### src/rtl/button_conditioner.sv
// Debounces two raw push-buttons and turns accepted presses into one-clk address-step and write strobes.
// Define AUTO_REPEAT_EN to add hold-to-repeat behaviour on the address button.
module button_conditioner #(
    parameter int DB_CYCLES  = 500000,
    parameter int RPT_DELAY  = 25000000,
    parameter int RPT_PERIOD = 5000000
) (
    input  logic clk,
    input  logic reset,
    input  logic addr_step,
    input  logic we_step,
    output logic addr_pulse,
    output logic wr_pulse,
    output logic addr_held,
    output logic we_held
);

    localparam int MAX_A = (DB_CYCLES > RPT_DELAY) ? DB_CYCLES : RPT_DELAY;
    localparam int MAX_P = (MAX_A > RPT_PERIOD) ? MAX_A : RPT_PERIOD;
    localparam int CW    = $clog2(MAX_P + 1);
    localparam logic [CW-1:0] DB_LAST = CW'(DB_CYCLES - 1);

    typedef enum logic [1:0] {IDLE, DEB_PRESS, PRESSED, DEB_RELEASE} state_t;

    logic [1:0] raw;
    logic [1:0] sync_p0;
    logic [1:0] sync_p1;
    logic [1:0] held;
    logic [1:0] evt;
    logic       addr_pend;
    logic       addr_req;
    logic       wr_req;

    // Bit 0 is the address button, bit 1 the write button.
    assign raw = {we_step, addr_step};

    always_ff @(posedge clk) begin
        if (reset) begin
            sync_p0 <= '0;
            sync_p1 <= '0;
        end else begin
            sync_p0 <= raw;
            sync_p1 <= sync_p0;
        end
    end

    for (genvar i = 0; i < 2; i++) begin : g_btn
        state_t        state;
        logic [CW-1:0] cnt;
        logic          held_r;
        logic          press_evt;
        logic          rpt_evt;

        // The strobe is raised on the same edge that accepts the press.
        assign press_evt = (state == DEB_PRESS) && sync_p1[i] && (cnt == DB_LAST);
        assign held[i]   = held_r;
        assign evt[i]    = press_evt | rpt_evt;

        always_ff @(posedge clk) begin
            if (reset) begin
                state  <= IDLE;
                cnt    <= '0;
                held_r <= 1'b0;
            end else begin
                case (state)
                    IDLE: begin
                        if (sync_p1[i]) begin
                            state <= DEB_PRESS;
                            cnt   <= '0;
                        end
                    end
                    DEB_PRESS: begin
                        if (!sync_p1[i]) begin
                            state <= IDLE;
                        end else if (cnt == DB_LAST) begin
                            state  <= PRESSED;
                            held_r <= 1'b1;
                        end else begin
                            cnt <= cnt + CW'(1);
                        end
                    end
                    PRESSED: begin
                        if (!sync_p1[i]) begin
                            state <= DEB_RELEASE;
                            cnt   <= '0;
                        end
                    end
                    DEB_RELEASE: begin
                        if (sync_p1[i]) begin
                            state <= PRESSED;
                        end else if (cnt == DB_LAST) begin
                            state  <= IDLE;
                            held_r <= 1'b0;
                        end else begin
                            cnt <= cnt + CW'(1);
                        end
                    end
                    default: state <= IDLE;
                endcase
            end
        end

`ifdef AUTO_REPEAT_EN
        if (i == 0) begin : g_rpt
            localparam logic [CW-1:0] DELAY_LAST  = CW'(RPT_DELAY - 1);
            localparam logic [CW-1:0] PERIOD_LAST = CW'(RPT_PERIOD - 1);
            logic [CW-1:0] rpt_cnt;
            logic          rpt_phase;
            logic [CW-1:0] rpt_last;

            // First repeat waits the long delay, later ones the short period.
            assign rpt_last = rpt_phase ? PERIOD_LAST : DELAY_LAST;
            assign rpt_evt  = (state == PRESSED) && sync_p1[i] && (rpt_cnt == rpt_last);

            always_ff @(posedge clk) begin
                if (reset || (state != PRESSED)) begin
                    rpt_cnt   <= '0;
                    rpt_phase <= 1'b0;
                end else if (rpt_evt) begin
                    rpt_cnt   <= '0;
                    rpt_phase <= 1'b1;
                end else if (rpt_cnt != rpt_last) begin
                    rpt_cnt <= rpt_cnt + CW'(1);
                end
            end
        end else begin : g_norpt
            assign rpt_evt = 1'b0;
        end
`else
        assign rpt_evt = 1'b0;
`endif
    end

    // Write wins a tie so the RAM is written before the address advances.
    assign wr_req   = evt[1];
    assign addr_req = evt[0] | addr_pend;

    always_ff @(posedge clk) begin
        if (reset) begin
            wr_pulse   <= 1'b0;
            addr_pulse <= 1'b0;
            addr_pend  <= 1'b0;
        end else begin
            wr_pulse   <= wr_req;
            addr_pulse <= addr_req & ~wr_req;
            addr_pend  <= addr_req & wr_req;
        end
    end

    assign addr_held = held[0];
    assign we_held   = held[1];

endmodule
### config.mk
export PLATFORM = ihp-sg13g2
export DESIGN_NAME = button_conditioner
export DESIGN_NICKNAME = d
export VERILOG_FILES = /design/src/rtl/button_conditioner.sv
export SDC_FILE = /design/constraint.sdc
export NUM_CORES = 1
export LEC_CHECK = 0
export CAP_MARGIN = 20
export CELL_PAD_IN_SITES_DETAIL_PLACEMENT = 2
export CELL_PAD_IN_SITES_GLOBAL_PLACEMENT = 2
export CORE_AREA = 17 17 161 164
export CTS_CLUSTER_SIZE = 7
export DETAILED_ROUTE_END_ITERATION = 8
export DIE_AREA = 0 0 178 181
export DONT_BUFFER_PORTS = 1
export GPL_TIMING_DRIVEN = 0
export PLACE_DENSITY_LB_ADDON = 0.1
export SYNTH_ARGS = -nofsm -noshare
export SYNTH_HDL_FRONTEND = slang
export SYNTH_SLANG_ARGS = --single-unit
### constraint.sdc
create_clock -name clk -period 2.1 [get_ports clk]
set_clock_uncertainty 0.2 [all_clocks]
set_input_delay 0.105 -clock clk [delete_from_list [all_inputs] [get_ports clk]]
set_output_delay 0.105 -clock clk [all_outputs]
set_load 0.05 [all_outputs]
==> summary.md, run 1 <==
| Metric | Value |
|---|---|
| Status | `complete, but fails checks` |
| Failing checks | `max-fanout violations` |
| Post-synth top area cell | `dfrbpq_1` |
| WP buf/inv | `5` |
| Drt pass-1 iters | `4` |
| Max Clock Freq | `521 MHz` |
| Total track usage | `5.37%` |
| Worst slew pin tran | `0.438 ns` |
| Synth Warn # | `1` |
| Syn-to-layout area delta | `22.0%` |
| # IOs | `8` |
| Die ar. | `32200 sq um` |
| Post-route ant nets | `0` |
| CP Data Required Time | `2.07 ns` |
| Initial drt markers | `101` |
| Power per cell area | `442 nW/um^2` |
| RSZ-0062 raised after global routing | `false` |
| CP Data Arrival Time | `1.89 ns` |
| Crit-path cells | `buf_8, buf_1, nand2_2, or2_1, nor4_2, buf_2, buf_8, buf_2, nand2_2, nor3_2` |
| Mapped cell area | `6110 sq um` |
| Leading post-synthesis cells by cell area | `dfrbpq_1 (50%), nor2_1 (5.2%), xnor2_1 (4.0%), xor2_1 (4.0%), nand4_1 (3.9%)` |
| Register area share after synthesis | `50.5%` |
| CP startpoint | `g_btn[1].cnt[8]$_SDFFE_PP0P_` |
| Total Power | `3.30 mW` |
| Worst hold path type | `reg2reg` |
| Die H | `181 um` |
| Number of max-cap violations | `0` |
| Remaining Overflow, GRT | `0` |
| Clock Latency Late Sink | `0.30 ns` |
| Std cell rows | `38` |
| Hold EP | `sync_p1[1]$_SDFF_PP0_` |
| Final worst slack | `0.182 ns` |
| Crit path capture type | `register` |
| Max Transition Viols Final | `0` |
| PortBufs | `0` |
| ANT cells | `0` |
| Post-route cell area | `7460 sq um` |
| CTS Buf Count | `17` |
| Gp weighted congestion | `0.442` |
| Setup bufs post-CTS | `0` |
| Vias/cell | `5.80` |
| Setup tns final | `0 ns` |
| Final setup vio count | `0` |
| Initial Utilization | `29.7%` |
| Top cell type's share of synthesized area | `50.5%` |
| Reg2reg start | `g_btn[1].cnt[8]$_SDFFE_PP0P_` |
| First-pass GRT wire length | `19600 um` |
| Fillers | `1404` |
| TritonCTS clock tree | `done` |
| Pin count of the biggest net entering global routing | `17` |
| Initial antenna violation count | `0` |
| Worst vdd rail ir drop | `0.00334 V` |
| Slack of the worst reg-to-reg path | `0.18 ns` |
| Reg-to-Reg End | `addr_pend$_SDFF_PP0_` |
| Final Critical Period | `1.92 ns` |
| Rel. slew slack | `82.5%` |
| Die width | `178 um` |
| P_leak | `843 nW` |
| Nets@finish | `468` |
| Core area | `20600 sq um` |
| Syn avg cell area | `16.6 sq um` |
| CTS root buf | `buf_8` |
| Wirelength, routed | `11800 um` |
| Synth cell types | `31` |
| Register area | `3090 sq um` |
| CTS H-Tree Depth | `4` |
| Number of global-route vias before repair | `3051` |
| Worst path slowest cell | `nor4_2` |
| Worst Reg-to-Reg Cells | `10` |
| Share of cells above drive strength 1 | `6.70%` |
| Most frequent cells in the layout | `dfrbpq_1 (63), tiehi (63), nor2_1 (44)` |
| Cell Area, Placed | `6650 sq um` |
| Clock Tree Buf Depth | `2` |
| Post-Layout Cell Count | `463` |
| Hold Fails Final Rpt | `0` |
| Hold path start | `sync_p0[1]$_SDFF_PP0_` |
| Via Count | `2687` |
| Worst Path Max Fanout | `8` |
| CP Class | `reg2reg` |
| Slowest stage delay, CP | `0.22 ns` |
| Mapped Cells | `368` |
| Num tapcells | `0` |
| Tcrit/Tclk final | `91.3%` |
| Multi-input combinational cell area | `2780 sq um` |
| Crit path launch type | `register` |
| Clock-pin slew on the worst setup and hold paths | `0.03 ns` |
| Placed cells | `442` |
| Routed len/inst | `25.6 um` |
| Post-route DRC | `0` |
| Top delay family on crit path | `simple AND/OR/NAND/NOR gates` |
| HPWL after DPL | `8760 um` |
| Place WS | `-0.0350 ns` |
| Yosys reg bits | `63` |
| Hold Path Depth | `1` |
| Sink Count | `63` |
| Max-fanout violation count | `1` |
==> cell type report <==
cell class	instances	area share (%)
multi-input combinational	273	37.2
buffer	17	2.24
timing repair buffer	15	1.87
clock inverter	1	0.0730
inverter	14	1.02
tie	63	6.13
clock buffer	17	10.0
sequential	63	41.4
==> synthesized netlist by cell type <==
cell	count
nand3_1	24
buf_1	12
dfrbpq_1	63
or3_1	9
inv_1	14
xnor2_1	17
and2_1	8
nand4_1	22
and3_1	1
nand2_1	21
a221oi_1	1
nand2b_1	3
nor4_1	11
nor3_1	15
nand2_2	2
nor2_1	44
o21ai_1	22
or4_1	3
nor2b_1	12
nor4_2	3
nor3_2	2
buf_2	2
nand3b_1	3
and4_1	4
xor2_1	17
tiehi	1
or2_1	4
mux2_1	3
a21oi_1	22
buf_4	1
buf_8	2
==> sequential cells by signal, indices dropped and copies added (netlist names) <==
register and cells:
sync_p0 2, addr_pend 1, g_btn.cnt 50, we_held 1
g_btn.state 4, wr_pulse 1, sync_p1 2, addr_pulse 1
addr_held 1
==> power by group <==
group	switching (mW)	internal [mW]
Clock	0.452	1.14
Sequential	0.0116	1.64
Combinational	0.0437	0.0162
Total	0.507	2.79
==> layer usage <==
layer | share of wire [%] | wire [um] | vias up | track usage, %
Metal1 | - | - | 1464 | -
Metal2 | 60 | 7070 | 1217 | 14.2
Metal3 | 40 | 4750 | 6 | 7.85
Metal4 | 0.28 | 33 | 0 | 0
Metal5 | 0 | 0 | - | 0
==> logic make-up after synthesis <==
kind of cell	Yosys count	share of synthesized area, %
simple gates	191	29.7
mux	3	0.890
buf+inv	31	3.98
compound gates	45	6.77
other cells	1	0.119
flops	63	50.5
xor+xnor	34	8.07
==> timing repair <==
action                     CTS  global route
pin swaps                    0             0
gates resized for setup      1             1
hold buffers                 3             0
hold endpoints to repair    10             0
setup endpoints to repair    8             8
cloned                       0             0
==> metrics by stage <==
stage | utilization [%] | hold WS (ns)
global route | 36.2 | 0.0275
CTS | 36.2 | 0.0563
finish | 36.2 | 0.0617
global placement | 31.8 | -0.00356
detailed placement | 32.3 | -0.00230
floorplan | - | -0.00487
==> how the worst max path moves through the flow <==
| stage | endpoint | slack [ns] | cells after the start |
|---|---|---|---|
| final | addr_pend$_SDFF_PP0_ | 0.18 | 10 |
| after global routing | addr_pend$_SDFF_PP0_ | 0.009 | 10 |
| after CTS | addr_pend$_SDFF_PP0_ | 0.02 | 10 |
| after detailed placement | addr_pend$_SDFF_PP0_ | -0.03 | 10 |
| after global placement | addr_pend$_SDFF_PP0_ | 0.27 | 5 |
| after floorplan | g_btn[1].cnt[24]$_SDFFE_PP0P_ | 0.63 | 6 |
No activity file was read; power rests on OpenSTA's default activity.
==> run 2, diff against run 1 <==
Clock period 2.1 ns to 2.2 ns, I/O delays scaled along.
==> run 2 against run 1 <==
Net effect:
- the run still ends with max-fanout violations unresolved
- die area stayed put
- highest routed layer unchanged
- register-to-register slack gained 0.03 ns
- critical endpoint unchanged
- combinational power shrank 4.5%
- critical path depth unchanged
- design area about the same
- cell count stayed put
- sequential share of layout area about the same
- via count grew 0.11%
- clock power decreased by 4%
- count of clock-buffer cells in the layout stayed put
- sequential power is 5% lower
==> summary.md, run 2 (synthesis gave the netlist of run 1 again) <==
| Metric | Value |
|---|---|
| Status | `complete, but fails checks (unchanged)` |
| Internal | `2.67 mW (was 2.79 mW)` |
| Num tapcells | `0 (unchanged)` |
| # IOs | `8 (unchanged)` |
| Placed cells | `442 (unchanged)` |
| Worst Path Max Fanout | `8 (unchanged)` |
| CTS H-Tree Depth | `4 (unchanged)` |
| CTS root buf | `buf_8 (unchanged)` |
| Biggest regs | `g_btn.cnt (50), g_btn.state (4) (unchanged)` |
| Total track usage | `5.37% (unchanged)` |
| Pin count of the biggest net entering global routing | `17 (unchanged)` |
| Post-route DRC | `0 (unchanged)` |
| Fillers | `1405 (was 1404)` |
| HPWL after DPL | `8760 um (unchanged)` |
| Total Power | `3.15 mW (was 3.30 mW)` |
| Drt pass-1 iters | `4 (unchanged)` |
| Cell Area, Placed | `6650 sq um (unchanged)` |
| Setup bufs post-CTS | `0 (unchanged)` |
| CP Data Arrival Time | `1.96 ns (was 1.89 ns)` |
| Clock Latency Late Sink | `0.30 ns (about the same)` |
| Gp weighted congestion | `0.442 (unchanged)` |
| Core area | `20600 sq um (unchanged)` |
| Number of max-cap violations | `0 (unchanged)` |
| Max Transition Viols Final | `0 (unchanged)` |
| Worst hold path type | `reg2reg (unchanged)` |
| CP Data Required Time | `2.17 ns (was 2.07 ns)` |
| Max Clock Freq | `502 MHz (was 521 MHz)` |
| Remaining Overflow, GRT | `0 (unchanged)` |
| Vias/cell | `5.81 (was 5.80)` |
| Setup tns final | `0 ns (unchanged)` |
| Clk pwr share | `48.2% (about the same)` |
| Crit path capture type | `register (unchanged)` |
| PortBufs | `0 (unchanged)` |
| Switching Fraction | `15.4% (about the same)` |
| Failing checks | `max-fanout violations (unchanged)` |
| Initial drt markers | `99 (was 101)` |
| Worst vdd rail ir drop | `0.00319 V (was 0.00334 V)` |
| Initial Utilization | `29.7% (unchanged)` |
| Die ar. | `32200 sq um (unchanged)` |
| Sequential Power Share | `49.9% (about the same)` |
| Power per cell area | `422 nW/um^2 (was 442 nW/um^2)` |
| Most frequent cells in the layout | `dfrbpq_1 (63), tiehi (63), nor2_1 (44) (unchanged)` |
| Hold WS | `0.0613 ns (was 0.0617 ns)` |
| Std cell rows | `38 (unchanged)` |
| RSZ-0062 raised after global routing | `false (unchanged)` |
| TritonCTS clock tree | `done (unchanged)` |
| P_leak | `843 nW (about the same)` |
| NetSw | `484 uW (was 507 uW)` |
| Worst slew pin tran | `0.438 ns (about the same)` |
| CTS Buf Count | `17 (unchanged)` |
| Tcrit/Tclk final | `90.6% (was 91.3%)` |
| Max FFs per register | `50 (unchanged)` |
| Nets@finish | `468 (unchanged)` |
| Rel. slew slack | `82.5% (about the same)` |
| ANT cells | `0 (unchanged)` |
| Hold Fails Final Rpt | `0 (unchanged)` |
| Routed len/inst | `25.6 um (about the same)` |
| Max-fanout violation count | `1 (unchanged)` |
| Share of cells above drive strength 1 | `6.48% (was 6.70%)` |
| Wirelength, routed | `11800 um (about the same)` |
| First-pass GRT wire length | `19600 um (unchanged)` |
| Clock-pin slew on the worst setup and hold paths | `0.03 ns (about the same)` |
| Crit path launch type | `register (unchanged)` |
| Die width | `178 um (unchanged)` |
| Clock Tree Buf Depth | `2 (unchanged)` |
| Final setup vio count | `0 (unchanged)` |
| CP Class | `reg2reg (unchanged)` |
| Slack of the worst reg-to-reg path | `0.21 ns (was 0.18 ns)` |
| Sink Count | `63 (unchanged)` |
| Die H | `181 um (unchanged)` |
| Via Count | `2690 (was 2687)` |
| Post-Layout Cell Count | `463 (unchanged)` |
| Syn-to-layout area delta | `22.0% (about the same)` |
| Final Critical Period | `1.99 ns (was 1.92 ns)` |
| Number of global-route vias before repair | `3051 (unchanged)` |
| Largest Register | `g_btn.cnt (unchanged)` |
| Post-route ant nets | `0 (unchanged)` |
| Combinational share of power | `1.8% (about the same)` |
| Post-route cell area | `7460 sq um (about the same)` |
| Initial antenna violation count | `0 (unchanged)` |
-- run 2: cell count changes in the layout (fill, tap and decap cells not counted) --
cell   change
buf_1      +1
buf_2      -1
-- run 2: final cells by class --
cell class,count,area [sq um],area share [%]
clock buffers,17,749,10.0
plain buffers,17,167,2.24
inverters,14,76.2,1.02
multi-input cells,273,2780,37.3
tie cells,63,457,6.13
flip-flops and latches,63,3090,41.4
clock inverters,1,5.44,0.0730
repair buffers,15,138,1.85
-- run 2: worst max-delay path, cell delays in order, from the launching register on --
cell      delay [ns]
dfrbpq_1        0.19
buf_8           0.08
buf_1           0.18
nand2_2         0.12
or2_1           0.18
nor4_2          0.22
buf_2           0.20
buf_8           0.10
buf_1           0.19
nand2_2         0.11
nor3_2          0.09
-- run 2: worst paths after layout --
| kind | startpoint | to | depth (start not counted) |
|---|---|---|---|
| max | g_btn[1].cnt[8]$_SDFFE_PP0P_ | addr_pend$_SDFF_PP0_ | 10 |
| min | sync_p0[0]$_SDFF_PP0_ | sync_p1[0]$_SDFF_PP0_ | 1 |
| max reg2reg | g_btn[1].cnt[8]$_SDFFE_PP0P_ | addr_pend$_SDFF_PP0_ | 10 |
| min reg2reg | sync_p0[0]$_SDFF_PP0_ | sync_p1[0]$_SDFF_PP0_ | 1 |
-- run 2: power groups by stage --
stage	logic [mW]	clock network, mW	registers, mW
2_1_floorplan	0.0360	0	1.58
3_3_place_gp	0.0482	0	1.59
3_5_place_dp	0.0529	0	1.59
4_1_cts	0.0573	1.55	1.57
5_1_grt	0.0670	1.60	1.57
6_report	0.0572	1.52	1.57
-- run 2: timing repair --
| item | in CTS | in global routing |
|---|---|---|
| hold buffers | 3 | 0 |
| setup endpoints to repair | 0 | 8 |
| hold endpoints to repair | 10 | 0 |
| resized for setup | 0 | 1 |
-- run 2: metal layers --
| layer | up-vias | global-route usage [%] | wire length [um] |
|---|---|---|---|
| Metal5 | - | 0 | 0 |
| Metal1 | 1463 | - | - |
| Metal2 | 1221 | 14.2 | 7080 |
| Metal3 | 6 | 7.85 | 4720 |
| Metal4 | 0 | 0 | 33 |
-- run 2: stage by stage --
stage          setup slack [ns]  util [%]
6_report                  0.208      36.2
5_1_grt                  0.0196      36.2
4_1_cts                  0.0383      36.2
3_5_place_dp             0.0650      32.3
2_1_floorplan             0.732         -
3_3_place_gp              0.374      31.8
==> run 3, diff against run 2 <==
Settings changed: ABC_AREA from default to 1, CORE_AREA 17 17 161 164 to 17 17 153 156, DIE_AREA 0 0 178 181 to 0 0 170 173, SETUP_SLACK_MARGIN from default to 0.5.
==> run 3 against run 2 <==
Net effect:
- the run still ends with max-fanout violations unresolved
- maximum frequency rose by 2.9%
- global-route usage is 0.097 points lower
- largest cell class unchanged
- synthesized area shrank 11%
- cell count increased by 11%
- sequential cell count did not move
- worst hold slack worse by 0.00050 ns
- largest power group unchanged
==> summary.md, run 3 <==
| Metric | Value |
|---|---|
| Final setup vio count | `0 (unchanged)` |
| Hold EP | `sync_p1[0]$_SDFF_PP0_ (unchanged)` |
| Most frequent cells in the layout | `nor2_1 (63), tiehi (63), buf_1 (58) (was dfrbpq_1 (63), tiehi (63), nor2_1 (44))` |
| Routed len/inst | `21.5 um (was 25.6 um)` |
| Die H | `173 um (was 181 um)` |
| Synth cell types | `24 (was 31)` |
| Multi-input combinational cell area | `2320 sq um (was 2780 sq um)` |
| Num tapcells | `0 (unchanged)` |
| Drt pass-1 iters | `4 (unchanged)` |
| Largest Register | `g_btn.cnt (unchanged)` |
| Max FFs per register | `50 (unchanged)` |
| Worst slew pin tran | `0.248 ns (was 0.438 ns)` |
| TritonCTS clock tree | `done (unchanged)` |
| Std cell rows | `36 (was 38)` |
| Util after Layout | `40.0% (was 36.2%)` |
| Total track usage | `5.27% (was 5.37%)` |
| Worst Reg-to-Reg Cells | `16 (was 10)` |
| Compound-Gate Fraction of Synth Area | `4.17% (was 6.77%)` |
| Remaining Overflow, GRT | `0 (unchanged)` |
| Crit path launch type | `register (unchanged)` |
| ANT cells | `0 (unchanged)` |
| Nets@finish | `520 (was 468)` |
| Share of cells above drive strength 1 | `24.1% (was 6.48%)` |
| Reg2reg start | `g_btn[0].cnt[1]$_SDFFE_PP0P_ (was g_btn[1].cnt[8]$_SDFFE_PP0P_)` |
| Reg-to-Reg End | `g_btn[0].cnt[13]$_SDFFE_PP0P_ (was addr_pend$_SDFF_PP0_)` |
| Worst vdd rail ir drop | `0.00366 V (was 0.00319 V)` |
| RSZ-0062 raised after global routing | `true (was false)` |
| Yosys reg bits | `63 (unchanged)` |
| Die width | `170 um (was 178 um)` |
| Crit path capture type | `register (unchanged)` |
| Most frequent cell after synthesis | `nor2_1 (was dfrbpq_1)` |
| Biggest regs | `g_btn.cnt (50), g_btn.state (4) (unchanged)` |
| Crit-path cells | `nand2_1, inv_2, nand3_1, buf_1, nor3_2, nand3_1, nor3_2, buf_1, buf_1, buf_1, buf_2, buf_8, inv_8, nor3_2, nor2_2, nor3_2 (was buf_8, buf_1, nand2_2, or2_1, nor4_2, buf_2, buf_8, buf_1, nand2_2, nor3_2)` |
| Status | `complete, but fails checks (unchanged)` |
| Top cell type's share of synthesized area | `56.7% (was 50.5%)` |
| Fillers | `1258 (was 1405)` |
| Sink Count | `63 (unchanged)` |
| Number of global-route vias before repair | `2808 (was 3051)` |
| Post-synth top area cell | `dfrbpq_1 (unchanged)` |
| Max Clock Freq | `516 MHz (was 502 MHz)` |
| Clock-pin slew on the worst setup and hold paths | `0.03 ns (about the same)` |
| Rel. slew slack | `90.1% (was 82.5%)` |
| CTS H-Tree Depth | `4 (unchanged)` |
| Max Transition Viols Final | `0 (unchanged)` |
| Worst hold path type | `reg2reg (unchanged)` |
| Die ar. | `29400 sq um (was 32200 sq um)` |
| Worst path slowest cell | `dfrbpq_2 (was nor4_2)` |
| HPWL after DPL | `7080 um (was 8760 um)` |
| Slowest stage delay, CP | `0.19 ns (was 0.22 ns)` |
| Final Critical Period | `1.94 ns (was 1.99 ns)` |
| Post-route ant nets | `0 (unchanged)` |
| Simple-gate area share of the yosys netlist | `33.7% (was 29.7%)` |
| Hold path start | `sync_p0[0]$_SDFF_PP0_ (unchanged)` |
| P_leak | `709 nW (was 843 nW)` |
| Initial antenna violation count | `0 (unchanged)` |
| Mapped cell area | `5450 sq um (was 6110 sq um)` |
| Synth top cells by count | `nor2_1 (77), dfrbpq_1 (63), nor3_1 (47) (was dfrbpq_1 (63), nor2_1 (44), nand3_1 (24))` |
| Number of max-cap violations | `0 (unchanged)` |
| Hold Path Depth | `1 (unchanged)` |
| Synth Warn # | `1 (unchanged)` |
| CTS root buf | `buf_4 (was buf_8)` |
| Cell Area, Placed | `5930 sq um (was 6650 sq um)` |
| Syn-to-layout area delta | `35.4% (was 22.0%)` |
| Power per cell area | `340 nW/um^2 (was 422 nW/um^2)` |
| Mapped Cells | `353 (was 368)` |
| # IOs | `8 (unchanged)` |
| PortBufs | `0 (unchanged)` |
| Max-fanout violation count | `1 (unchanged)` |
| CP Class | `reg2reg (unchanged)` |
| Leading post-synthesis cells by cell area | `dfrbpq_1 (57%), nor2_1 (10%), nor3_1 (7.8%), inv_1 (4.6%), nand2_1 (3.7%) (was dfrbpq_1 (50%), nor2_1 (5.2%), xnor2_1 (4.0%), xor2_1 (4.0%), nand4_1 (3.9%))` |
| Register area | `3110 sq um (was 3090 sq um)` |
| Failing checks | `max-fanout violations (unchanged)` |
| Initial drt markers | `76 (was 99)` |
| Wirelength, routed | `11100 um (was 11800 um)` |
| Pin count of the biggest net entering global routing | `17 (unchanged)` |
| Via Count | `2616 (was 2690)` |
| Gp weighted congestion | `0.436 (was 0.442)` |
| Clock Latency Late Sink | `0.34 ns (was 0.30 ns)` |
| XOR/XNOR share of the synthesized area | `0% (was 8.07%)` |
| First-pass GRT wire length | `17500 um (was 19600 um)` |
| Worst Path Max Fanout | `3 (was 8)` |
| Vias/cell | `5.08 (was 5.81)` |
| Ys flop type | `dfrbpq_1 (unchanged)` |
| Slack of the worst reg-to-reg path | `0.26 ns (was 0.21 ns)` |
| Hold Fails Final Rpt | `0 (unchanged)` |
| Combinational family with the most area after synthesis | `simple AND/OR/NAND/NOR gates (unchanged)` |
| Core area | `18400 sq um (was 20600 sq um)` |
| Mux contribution to synthesized area | `0% (was 0.890%)` |
| Setup tns final | `0 ns (unchanged)` |
| CTS Buf Count | `17 (unchanged)` |
| Register area share after synthesis | `56.7% (was 50.5%)` |
| Syn avg cell area | `15.4 sq um (was 16.6 sq um)` |
| CP Data Required Time | `2.21 ns (was 2.17 ns)` |
| Clock Tree Buf Depth | `2 (unchanged)` |
| CP Data Arrival Time | `1.95 ns (was 1.96 ns)` |
| Post-route DRC | `0 (unchanged)` |
| Tcrit/Tclk final | `88.0% (was 90.6%)` |
| Initial Utilization | `29.6% (was 29.7%)` |
| Post-route cell area | `7370 sq um (was 7460 sq um)` |
## run 3: changes by cell type after synthesis, sizes merged, moves of 10 or more
cell   change
nor4      -10
nor3      +34
nand3     -15
inv       +33
xor2      -17
nor2      +35
nand4     -14
xnor2     -17
o21ai     -11
buf       -13
nand2     +10
## run 3: final cells by class
| class | count | area share [%] |
|---|---|---|
| Timing Repair Buffer | 82 | 10.6 |
| Sequential cell | 63 | 42.2 |
| Tie cell | 63 | 6.20 |
| Clock buffer | 17 | 5.32 |
| Multi-Input combinational cell | 238 | 31.5 |
| Inverter | 47 | 3.79 |
| Buffer | 4 | 0.419 |
| Clock inverter | 1 | 0.0739 |
## run 3: worst max-delay path by stage
stage | start | end | slack (ns) | cells past startpoint
after floorplan | g_btn[0].cnt[3]$_SDFFE_PP0P_ | g_btn[0].cnt[24]$_SDFFE_PP0P_ | 0.55 | 12
after global placement | g_btn[0].cnt[11]$_SDFFE_PP0P_ | g_btn[0].cnt[24]$_SDFFE_PP0P_ | 0.16 | 14
after detailed placement | g_btn[0].cnt[11]$_SDFFE_PP0P_ | g_btn[0].cnt[24]$_SDFFE_PP0P_ | 0.15 | 14
after CTS | g_btn[0].cnt[2]$_SDFFE_PP0P_ | g_btn[0].cnt[24]$_SDFFE_PP0P_ | 0.33 | 13
after global routing | g_btn[0].cnt[3]$_SDFFE_PP0P_ | g_btn[0].cnt[20]$_SDFFE_PP0P_ | 0.08 | 15
final | g_btn[0].cnt[1]$_SDFFE_PP0P_ | g_btn[0].cnt[13]$_SDFFE_PP0P_ | 0.26 | 16
## run 3: critical path, delay by kind of cell, from the launching register on
family                 cells  cell delay, ns
buffers and inverters      8            0.58
and+or+nand+nor            8            0.83
DFF                        1            0.19
## run 3: metal layers
| layer | routed length, um | track usage [%] | up-vias |
|---|---|---|---|
| Metal4 | 80 | 0 | 0 |
| Metal3 | 3870 | 7.18 | 13 |
| Metal2 | 7130 | 14.7 | 1145 |
| Metal1 | - | - | 1458 |
| Metal5 | 0 | 0 | - |
## run 3: repair_timing
| action | CTS | global route |
|---|---|---|
| setup buffers | 45 | 27 |
| pin swaps | 23 | 35 |
| setup endpoints to repair | 25 | 36 |
| hold buffers | 5 | 0 |
| gates resized for setup | 21 | 73 |
| endpoints found under the hold margin | 36 | 0 |
## run 3: cell families after synthesis
| kind of cell | count (synthesis) |
|---|---|
| buffers and inverters | 51 |
| AO/OA/AOI/OAI | 25 |
| other | 1 |
| AND/OR/NAND/NOR | 213 |
| flip-flops | 63 |
## run 3: metrics by stage
| step | total power [mW] | setup WS, ns | hold WS, ns | cells |
|---|---|---|---|---|
| floorplan | 1.60 | 0.545 | 0.000128 | 415 |
| global placement | 1.62 | 0.159 | 0.000848 | 415 |
| detailed placement | 1.62 | 0.151 | 0.00368 | 420 |
| CTS | 2.52 | 0.334 | 0.0634 | 488 |
| global route | 2.60 | 0.0811 | 0.0663 | 515 |
| finish | 2.50 | 0.264 | 0.0608 | 515 |
## run 3: power breakdown
part	switching (mW)	internal, mW	total [mW]
Sequential	0.00158	1.56	1.56
Clock	0.332	0.549	0.882
Combinational	0.0420	0.0202	0.0623
Total	0.375	2.13	2.50
